File: config.mk
export PLATFORM = asap7
export DESIGN_NAME = led_ctrl
export DESIGN_NICKNAME = d
export VERILOG_FILES = /design/src/rtl/led_ctrl.sv
export SDC_FILE = /design/constraint.sdc
export NUM_CORES = 1
export LEC_CHECK = 0
export BUFFER_PORTS_ARGS = -buffer_cell BUFx3_ASAP7_75t_R
export CORE_MARGIN = 1
export CORE_UTILIZATION = 40
export CORNER = BC
export CTS_BUF_LIST = BUFx8_ASAP7_75t_R
export CTS_CLUSTER_DIAMETER = 8
export DETAILED_ROUTE_END_ITERATION = 12
export PLACE_DENSITY = 0.7
export SYNTH_ARGS = -nofsm -noshare
export SYNTH_HDL_FRONTEND = slang
export SYNTH_SLANG_ARGS = --single-unit
File: constraint.sdc
# times in ps, capacitances in fF
create_clock -name clk -period 250 [get_ports clk]
set_clock_uncertainty 5 [all_clocks]
set_input_delay 25 -clock clk [delete_from_list [all_inputs] [get_ports clk]]
set_output_delay 25 -clock clk [all_outputs]
set_load 10 [all_outputs]
File: src/rtl/led_ctrl.sv
// Memory-mapped LED bank controller: per-channel static/blink, shared blink divider,
// global PWM dimming and selectable pin polarity, with a registered pin stage.
module led_ctrl #(
    parameter int               N_LED      = 8,
    parameter int               DIV_W      = 24,
    parameter int               PWM_W      = 4,
    parameter logic [DIV_W-1:0] DIV_RST    = '0,
    parameter bit               ACTIVE_LOW = 1'b1
) (
    input  logic             clk,
    input  logic             rst,
    input  logic             WE,
    input  logic [1:0]       Addr,
    input  logic [31:0]      Din,
    output logic [31:0]      Dout,
    output logic [N_LED-1:0] led
);

    // Bus protocol: WE is a single-cycle write strobe with no backpressure; every
    // cycle with WE=1 at a rising edge commits Din to the register selected by Addr.

    localparam logic [1:0] A_DATA = 2'd0;
    localparam logic [1:0] A_MODE = 2'd1;
    localparam logic [1:0] A_DIV  = 2'd2;
    localparam logic [1:0] A_PWM  = 2'd3;

    logic [N_LED-1:0] data_q, data_d;
    logic [N_LED-1:0] mode_q, mode_d;
    logic [DIV_W-1:0] div_q, div_d;
    logic [PWM_W-1:0] duty_q, duty_d;
    logic [DIV_W-1:0] div_cnt_q, div_cnt_d;
    logic             phase_q, phase_d;
    logic [PWM_W-1:0] pwm_cnt_q, pwm_cnt_d;
    logic [N_LED-1:0] led_q, led_d;

    logic             div_wrap;
    logic             pwm_on;
    logic [N_LED-1:0] lit;

    always_comb begin
        data_d    = data_q;
        mode_d    = mode_q;
        div_d     = div_q;
        duty_d    = duty_q;
        div_wrap  = (div_cnt_q >= div_q);
        div_cnt_d = div_wrap ? '0 : div_cnt_q + 1'b1;
        phase_d   = div_wrap ? ~phase_q : phase_q;
        pwm_cnt_d = pwm_cnt_q + 1'b1;

        if (WE) begin
            unique case (Addr)
                A_DATA: data_d = Din[N_LED-1:0];
                A_MODE: mode_d = Din[N_LED-1:0];
                A_DIV: begin
                    // Restarting the divider keeps a shrunken period from running past its limit.
                    div_d     = Din[DIV_W-1:0];
                    div_cnt_d = '0;
                    phase_d   = 1'b1;
                end
                A_PWM:  duty_d = Din[PWM_W-1:0];
                default: ;
            endcase
        end

        // Full-scale duty forces on so the wrap cycle of pwm_cnt never blanks the LEDs.
        pwm_on = (&duty_q) | (pwm_cnt_q < duty_q);
        lit    = data_q & (~mode_q | {N_LED{phase_q}}) & {N_LED{pwm_on}};
        led_d  = ACTIVE_LOW ? ~lit : lit;
    end

    always_ff @(posedge clk) begin
        if (rst) begin
            data_q    <= '0;
            mode_q    <= '0;
            div_q     <= DIV_RST;
            duty_q    <= '1;
            div_cnt_q <= '0;
            phase_q   <= 1'b1;
            pwm_cnt_q <= '0;
            led_q     <= {N_LED{ACTIVE_LOW}};
        end else begin
            data_q    <= data_d;
            mode_q    <= mode_d;
            div_q     <= div_d;
            duty_q    <= duty_d;
            div_cnt_q <= div_cnt_d;
            phase_q   <= phase_d;
            pwm_cnt_q <= pwm_cnt_d;
            led_q     <= led_d;
        end
    end

    always_comb begin
        Dout = '0;
        unique case (Addr)
            A_DATA:  Dout[N_LED-1:0] = data_q;
            A_MODE:  Dout[N_LED-1:0] = mode_q;
            A_DIV:   Dout[DIV_W-1:0] = div_q;
            A_PWM:   Dout[PWM_W-1:0] = duty_q;
            default: Dout = '0;
        endcase
    end

    assign led = led_q;

    logic unused_din;
    assign unused_din = &{1'b0, Din};

endmodule

* Word level (Yosys, flattened, before mapping) *
Index checks and enable logic that the tools add are counted.

storage, ports and cells
  register bits = 81
  output and inout port bits = 40

cells by class
  magnitude comparators = 2
  equality and inequality tests = 3
  add/sub/neg operators = 2
  multiplexer cells = 9
  bitwise logic cells = 7
  reduce and logical (&&, ||, !) cells = 6

operators with widths
  kind                                                             number
  24-bit 2-to-1 mux                                                3
  24-bit by 1-bit adder with 24-bit output, second input constant  1
  24-bit greater-or-equal comparator                               1
  8-bit bitwise AND                                                2
  16-bit 2-to-1 mux                                                1
  8-bit NOT                                                        2
  4-bit case mux with 4 select lines                               1
  4-bit case mux with 3 select lines                               1
  8-bit OR                                                         1
  2-bit AND reduction                                              4
  4-bit by 1-bit adder with 4-bit output, second input constant    1
  2-bit == test, second input constant                             2
  4-bit less-than comparator                                       1
  4-bit AND reduction                                              1
  1-bit 2-to-1 mux                                                 3
  2-bit by 1-bit == test with 1-bit output, second input constant  1
  2-bit zero test                                                  1
  1-bit NOT                                                        1
  1-bit OR                                                         1

* Depth between registers and ports, before layout *
Gate-level depths: netlist of run 1.

  word-level depth = 5
  gate-level depth with buffers = 8
  gate-level depth less buffers = 7

* Least setup slack after synthesis of run 1 *
OpenSTA, ideal clock, no wires.

  path kind = reg-to-reg
  from = register div_cnt_q[3]
  to = register div_cnt_q[22]
  arrival time = 244.8 ps
  cell stages (with the launch flop) = 9
  slack = -14.7 ps
  data required time = 230.1 ps
  path through = DFFHQNx1 > OR5x1 > OR5x1 > BUFx3 > OR4x1 > OR3x2 > NOR2x2 > XNOR2x1 > AND2x4

between the ends
  longest elaborated chain between the ends = 4

ends and longest elaborated chain
  element                                                                                                RTL line  RTL
  start: declaration                                                                                     31        logic [DIV_W-1:0] div_cnt_q, div_cnt_d;
  start signal: assignment                                                                               86        div_cnt_q <= div_cnt_d;
  24-bit by 1-bit adder with 24-bit output / 24-bit greater-or-equal comparator (equally long branches)  46, 45
  24-bit 2-to-1 mux (*)                                                                                  46        div_cnt_d = div_wrap ? '0 : div_cnt_q + 1'b1;
  24-bit 2-to-1 mux                                                                                      51        unique case (Addr)
  24-bit 2-to-1 mux (*)                                                                                  50        if (WE) begin

Mark *: on every way between the ends. The rest lies on a longest branch, timed or not.
A chain may end at the register's enable or synchronous reset.

* Worst setup path after layout of run 1 *
  from = register div_cnt_q[22]
  to = register div_cnt_q[16]

between the ends
  longest elaborated chain between the ends = 4

ends and longest elaborated chain
  element                                 RTL line  RTL
  24-bit greater-or-equal comparator (*)  45        div_wrap = (div_cnt_q >= div_q);
  24-bit 2-to-1 mux (*)                   46
  24-bit 2-to-1 mux                       51
  24-bit 2-to-1 mux (*)                   50

Marked as above.

==> results of run 1 <==
## metrics by stage
stage | std cells | hold WS (ps) | area (µm²) | setup TNS [ps] | utilization
after global placement | 640 | 40.88 | 69.97 | -2.196 | 0.4698
after floorplan | 482 | 21.98 | 61.05 | -181.6 | -
final | 680 | 2.014 | 74.29 | 0 | 0.4988
after detailed placement | 640 | 40.86 | 69.97 | -23.86 | 0.4698
after CTS | 675 | 0.2940 | 73.83 | 0 | 0.4957
after global routing | 680 | 0.3172 | 74.29 | -14.58 | 0.4988
## power breakdown
part | internal (µW) | total, µW | leakage (µW) | switching [µW]
combinational | 103 | 213 | 0.0360 | 110
clock | 237 | 409 | 0.00206 | 172
sequential | 515 | 537 | 0.0128 | 21.8
## sequential cells by signal, summed over array words and instances, names as in the netlist
| register | flops |
|---|---|
| data_q | 8 |
| div_cnt_q | 24 |
| div_q | 24 |
| duty_q | 4 |
| led | 8 |
| mode_q | 8 |
| phase_q | 1 |
| pwm_cnt_q | 4 |
## kinds of logic (layout without fill, tap and decap cells)
group                      Yosys count  count (layout)  synth area share
DFF                                 81              81            0.3904
adders and majority gates            2               2          0.004337
and+or+nand+nor                    166             166            0.2513
other                                1               8         0.0007229
AOI/OAI and AO/OA                  120             120            0.2325
buffers and inverters               91             199           0.08337
xor gates and xnor gates            14              14           0.03735
## cell type report
type / count / area, µm²
Clock buffer: 13 / 2.274
Clock inverter: 2 / 0.1312
Fill cell: 777 / 74.65
Inverter: 56 / 2.449
Multi-Input combinational cell: 302 / 31.92
Sequential cell: 81 / 23.62
Tap cell: 90 / 2.624
Tie cell: 8 / 0.3499
Timing Repair Buffer: 128 / 10.92
## how the worst min path moves through the flow
stage,to,start,cells after the start,slack [ps]
after detailed placement,duty_q[2]$_SDFFE_PP1P_,rst,2,41
after global placement,duty_q[2]$_SDFFE_PP1P_,rst,2,41
after global routing,mode_q[3]$_SDFFE_PP0P_,Din[3],2,0.3
after CTS,data_q[0]$_SDFFE_PP0P_,Din[0],2,0.3
after floorplan,duty_q[0]$_SDFFE_PP1P_,rst,1,22
final,mode_q[2]$_SDFFE_PP0P_,Din[2],2,2
## per-layer routing
layer | GRT usage | vias up | wire [µm]
M7 | 0 | - | 0
M6 | 0 | 0 | 0
M5 | 0.02890 | 0 | 45
M4 | 0.02046 | 46 | 79
M3 | 0.1383 | 209 | 544
M2 | 0.1469 | 2307 | 443
M1 | - | 1815 | -
## timing repair
| action | CTS | global route |
|---|---|---|
| resized for setup | 0 | 1 |
| hold buffers | 20 | 1 |
| endpoints found under the setup margin | 0 | 21 |
| endpoints found under the hold margin | 31 | 3 |
| setup buffers | 0 | 4 |
## placed cells by master, fill, tap and decap left out, drive strengths merged, types with 2 or more instances in the layout
master,synthesis,final
BUF,35,141
XNOR2,11,11
XOR2,3,3
OR3,14,14
AND3,19,19
NAND2,70,70
OR4,2,2
DFFHQN,81,81
AO21,27,27
OR5,3,3
INV,56,58
NOR2,21,21
OAI21,7,7
AO32,4,4
OA21,2,2
AOI21,5,5
MAJ,2,2
OA222,4,4
NAND3,3,3
OA211,56,56
AND2,14,14
AOI22,2,2
TIELO,1,8
AO22,6,6
OR2,19,19
OA22,2,2
==> metrics.md, run 1 <==
| Metric | Value |
|---|---|
| Post-DP HPWL | `between 800 and 900 µm` |
| CP dominant cell by count | `OA211x2` |
| Async set-or-reset flop fraction in the synthesized netlist | `0` |
| Most frequent cells after synthesis | `DFFHQNx1, NAND2x1, INVx1, OA211x2, BUFx2` |
| VDD IR-drop max | `between 4 and 5 mV` |
| Worst R2R Start | `div_cnt_q[22]$_SDFF_PP0_` |
| Antenna Nets Post-Route | `0` |
| Total track usage | `0.06874` |
| CTS tree | `done` |
| Number of global-route vias before repair | `4269` |
| Min Clock Period, post-route | `approximately 250 ps` |
| Pleak | `a little over 0.05 µW` |
| Yosys top cell area share | `0.3904` |
| Period utilization | `0.9845` |
| Number of buffers created by CTS | `9` |
| Peak Freq | `approximately 4 GHz` |
| Final Total Pwr | `between 1000 and 1500 µW` |
| Post-synthesis cell type count | `38` |
| Slew headroom | `0.6732` |
| First-pass GRT wire length | `approximately 1900 µm` |
| Rows | `45` |
| Vias per inst | `between 6 and 7` |
| Measured slew at the worst slew-check pin | `~100 ps` |
| Buffers & Inverters on Critical Path | `1` |
| Cell with the most instances after synthesis | `DFFHQNx1` |
| Worst hold path type | `in2reg` |
| Die height | `~14 µm` |
| Final worst slack | `3.877 ps` |
| Number of diodes | `0` |
| Most used DFF post-synth | `DFFHQNx1` |
| Yosys warnings | `1` |
| Flop-to-flop setup slack | `~3.9 ps` |
| CTS root buffer | `BUFx8` |
| Maximum number of pins on one net before global-route repair | `45` |
| Clk slew on worst S/H paths | `~12 ps` |
| CP max FO | `7` |
| Wirelength per Cell | `1.637 µm` |
| GP Congestion | `about 0.53` |
| Critical Path End | `div_cnt_q[16]$_SDFF_PP0_` |
| Synth area leaders | `DFFHQNx1, OA211x2, NAND2x1` |
| Status | `finished, final reports clean` |
| CTS H-tree depth | `3` |
| GR Overflow Total | `0` |
| DP Worst Slack | `-4.003 ps` |
| Setup Viol. Count Final | `0` |
| Num ports | `77` |
| Routed wire length | `approximately 1100 µm` |
| Family with the most delay on the worst path | `compound AO/OA/AOI/OAI gates` |
| Final hold violation count | `0` |
| Final #Nets | `a little over 600` |
| CP max stage cell | `DFFHQNx1` |
| # DRC | `0` |
| Worst endpoint required time | `approximately 280 ps` |
| Fraction of layout cells with a size suffix above 1 | `0.4441` |
| Slew Viols, Final | `0` |
| Critical Path AT | `~270 ps` |
| Clock Latency Late Sink | `between 40 and 50 ps` |
| Crit Path Class | `reg2reg` |
| Die area | `204.5 µm²` |
| CTS Sinks | `between 80 and 90` |
| Number of I/O port buffers | `60` |
| Synth-to-layout area growth | `22.77%` |
| Deepest clock path buffer count | `2` |
| Reg2reg path depth | `8` |
| Cell accounting for the most synthesized area | `DFFHQNx1` |
| Initial Utilization | `0.4063` |
| Core Region | `about 150 µm²` |
| R2r endpoint | `div_cnt_q[16]$_SDFF_PP0_` |
| Register area share after synthesis | `0.3904` |
| Power Dens Cells | `approximately 16000 nW/µm²` |
| Die width | `14.30 µm` |
| Post-synthesis average cell area | `about 0.13 µm²` |
| RSZ-0062 raised after global routing | `yes` |
| Worst Setup SP | `div_cnt_q[22]$_SDFF_PP0_` |
| Drt pass-1 iters | `2` |
| CP max stage delay | `slightly above 40 ps` |
| Cell-by-cell trace of the critical path | `XNOR2x2 > OA211x2 > OA211x2 > NAND3x1 > AO21x1 > AND5x2 > BUFx3 > AND3x1` |
| FF+latch count, synth | `about 80` |
| Worst setup EP type | `flop` |
| Synth Cell Area | `60.51 µm²` |
| Post-Syn Instances | `about 480` |
| MaxCap Viol Count | `0` |
| CP Launch Type | `flop` |
| Worst path depth | `8` |
| Vias | `approximately 4400` |
| DRT iter0 DRCs | `between 80 and 90` |
Power figures use the tool's default switching activity.
==> inputs of run 2 (changes only) <==
Settings changed: PLACE_DENSITY 0.7 to 0.69.
==> run 2 against run 1 <==
  * Sequential share of layout area is 0.33 points higher
  * Worst hold slack better by 7.2 ps
  * Global-route usage hardly changed
  * Maximum frequency is 0.29% lower
  * Sequential power hardly changed
  * Count of clock-buffer cells in the layout is 4 lower
  * Via count is 0.59% lower
  * Critical path type unchanged
==> metrics.md, run 2 (synthesis results as in run 1) <==
| Metric | Value |
|---|---|
| Final #Nets | `617 (was 623)` |
| Post-CTS sizing | `0 (unchanged)` |
| Period utilization | `0.9874 (was 0.9845)` |
| Sequential power share | `0.480 (was 0.464)` |
| GR Overflow Total | `0 (unchanged)` |
| Logic pwr share | `0.189 (was 0.183)` |
| Critical Path AT | `275 ps (was 274 ps)` |
| CTS tree | `done (unchanged)` |
| Total track usage | `0.06924 (was 0.06874)` |
| Deepest clock path buffer count | `2 (unchanged)` |
| DRT iter0 DRCs | `89 (was 84)` |
| Sw power | `324.6 µW (was 303.0 µW)` |
| Clk pwr share | `0.332 (was 0.353)` |
| Non-filler cells, final | `674 (was 680)` |
| MaxCap Viol Count | `0 (unchanged)` |
| Antenna Nets Post-Route | `0 (unchanged)` |
| Number of diodes | `0 (unchanged)` |
| Min Clock Period, post-route | `246.8 ps (was 246.1 ps)` |
| Sw Share | `0.2901 (was 0.2616)` |
| Worst setup EP type | `flop (unchanged)` |
| Internal power | `794.3 µW (was 855.3 µW)` |
| CTS H-tree depth | `3 (unchanged)` |
| Die width | `14.30 µm (unchanged)` |
| Number of buffers created by CTS | `9 (unchanged)` |
| Most frequent cells in the layout | `BUFx3, DFFHQNx1, NAND2x1, INVx1, OA211x2 (unchanged)` |
| Synth-to-layout area growth | `21.49% (was 22.77%)` |
| Num ports | `77 (unchanged)` |
| Final worst slack | `3.160 ps (was 3.877 ps)` |
| CP max FO | `14 (was 7)` |
| RSZ-0062 raised after global routing | `yes (unchanged)` |
| Core Region | `148.9 µm² (unchanged)` |
| Vias per inst | `6.455 (was 6.437)` |
| Vias | `4351 (was 4377)` |
| Number of I/O port buffers | `60 (unchanged)` |
| GP Congestion | `0.5242 (was 0.5271)` |
| CTS Sinks | `81 (unchanged)` |
| Post-DP HPWL | `849.9 µm (was 839.6 µm)` |
| Routed wire length | `1123 µm (was 1113 µm)` |
| Most common cell after layout, fill and taps aside | `BUFx3 (unchanged)` |
| Crit Path Class | `reg2reg (unchanged)` |
| Initial Utilization | `0.4063 (unchanged)` |
| Largest regs | `div_cnt_q: 24 flops, div_q: 24 flops (unchanged)` |
| Pleak | `0.04992 µW (was 0.05088 µW)` |
| Worst hold path type | `in2reg (unchanged)` |
| First-pass GRT wire length | `1867 µm (was 1872 µm)` |
| # DRC | `0 (unchanged)` |
| Setup Viol. Count Final | `0 (unchanged)` |
| Slew Viols, Final | `0 (unchanged)` |
| Peak Freq | `4.051 GHz (was 4.063 GHz)` |
| Placed Instances | `632 (was 640)` |
| Die area | `204.5 µm² (unchanged)` |
| Hold slack | `9.235 ps (was 2.014 ps)` |
| Number of global-route vias before repair | `4163 (was 4269)` |
| Worst endpoint required time | `278 ps (about the same)` |
| CTS root buffer | `BUFx8 (unchanged)` |
| Final hold violation count | `0 (unchanged)` |
| VDD IR-drop max | `3.801 mV (was 4.356 mV)` |
| DP Worst Slack | `-5.208 ps (was -4.003 ps)` |
| Slew headroom | `0.6704 (was 0.6732)` |
| Clock Latency Late Sink | `41 ps (was 42 ps)` |
| Drt pass-1 iters | `3 (was 2)` |
| Measured slew at the worst slew-check pin | `105.5 ps (was 104.6 ps)` |
| Die height | `14.30 µm (unchanged)` |
| Maximum number of pins on one net before global-route repair | `32 (was 45)` |
| Status | `finished, final reports clean (unchanged)` |
| Clk slew on worst S/H paths | `13 ps (was 12 ps)` |
| CP Launch Type | `flop (unchanged)` |
| Power Dens Cells | `15220 nW/µm² (was 15590 nW/µm²)` |
| Wirelength per Cell | `1.666 µm (was 1.637 µm)` |
| Fraction of layout cells with a size suffix above 1 | `0.4384 (was 0.4441)` |
| Rows | `45 (unchanged)` |
-- run 2: cell count changes in the layout (fill, tap and decap cells not counted), sizes merged --
cell / delta
INV: +4
BUF: -10
-- run 2: final timing paths --
kind | end | slack, ps | cells past startpoint | startpoint
max reg2reg | div_cnt_q[13]$_SDFF_PP0_ | 3 | 8 | div_cnt_q[22]$_SDFF_PP0_
min reg2reg | div_cnt_q[20]$_SDFF_PP0_ | 42 | 2 | div_cnt_q[20]$_SDFF_PP0_
max | div_cnt_q[13]$_SDFF_PP0_ | 3 | 8 | div_cnt_q[22]$_SDFF_PP0_
min | div_q[10]$_SDFFE_PP0P_ | 9 | 3 | Din[10]
-- run 2: repair_timing --
item                                    CTS  global route
endpoints found under the hold margin    34             9
endpoints found under the setup margin    2            19
setup buffers                             0             3
hold buffers                             21             3
pin swaps                                 1            17
-- run 2: cell type report --
class | instances | area, µm²
multi-input cells | 302 | 31.92
well taps | 90 | 2.624
flip-flops and latches | 81 | 23.62
clock inverters | 6 | 0.5395
fillers | 731 | 75.42
clock buffers | 9 | 1.575
repair buffers | 122 | 10.44
tie cells | 8 | 0.3499
inverters | 56 | 2.449
-- run 2: through the flow --
step | cell area, µm² | TNS (ps) | power [µW] | utilization
3_5_place_dp | 69.39 | -10.44 | 754.3 | 0.4659
2_1_floorplan | 61.05 | -181.6 | 711.5 | -
5_1_grt | 73.51 | -21.08 | 1149 | 0.4936
3_3_place_gp | 69.39 | -2.936 | 752.4 | 0.4659
4_1_cts | 73.03 | 0 | 1123 | 0.4904
6_report | 73.51 | 0 | 1119 | 0.4936
-- run 2: worst max-delay path: stages, from the launching register on --
cell and delay, ps:
DFFHQNx1 42, XNOR2x2 27, OA211x2 28, OA211x2 30
NAND3x1 14, AO211x2 22, AND5x2 29, BUFx6f 18
OA211x2 20
-- run 2: per-layer routing --
layer  track usage  vias up  wire [µm]
M7               0        -          0
M6               0        0          0
M5         0.02790        0         41
M4         0.02180       46         68
M3          0.1397      170        549
M2          0.1473     2332        464
M1               -     1803          -
-- run 2: power groups by stage --
| stage | sequential [µW] | clock [µW] | combinational [µW] |
|---|---|---|---|
| after floorplan | 549 | 0 | 162 |
| after global placement | 552 | 0 | 200 |
| after detailed placement | 552 | 0 | 202 |
| after CTS | 537 | 376 | 210 |
| after global routing | 538 | 392 | 219 |
| final | 537 | 371 | 211 |
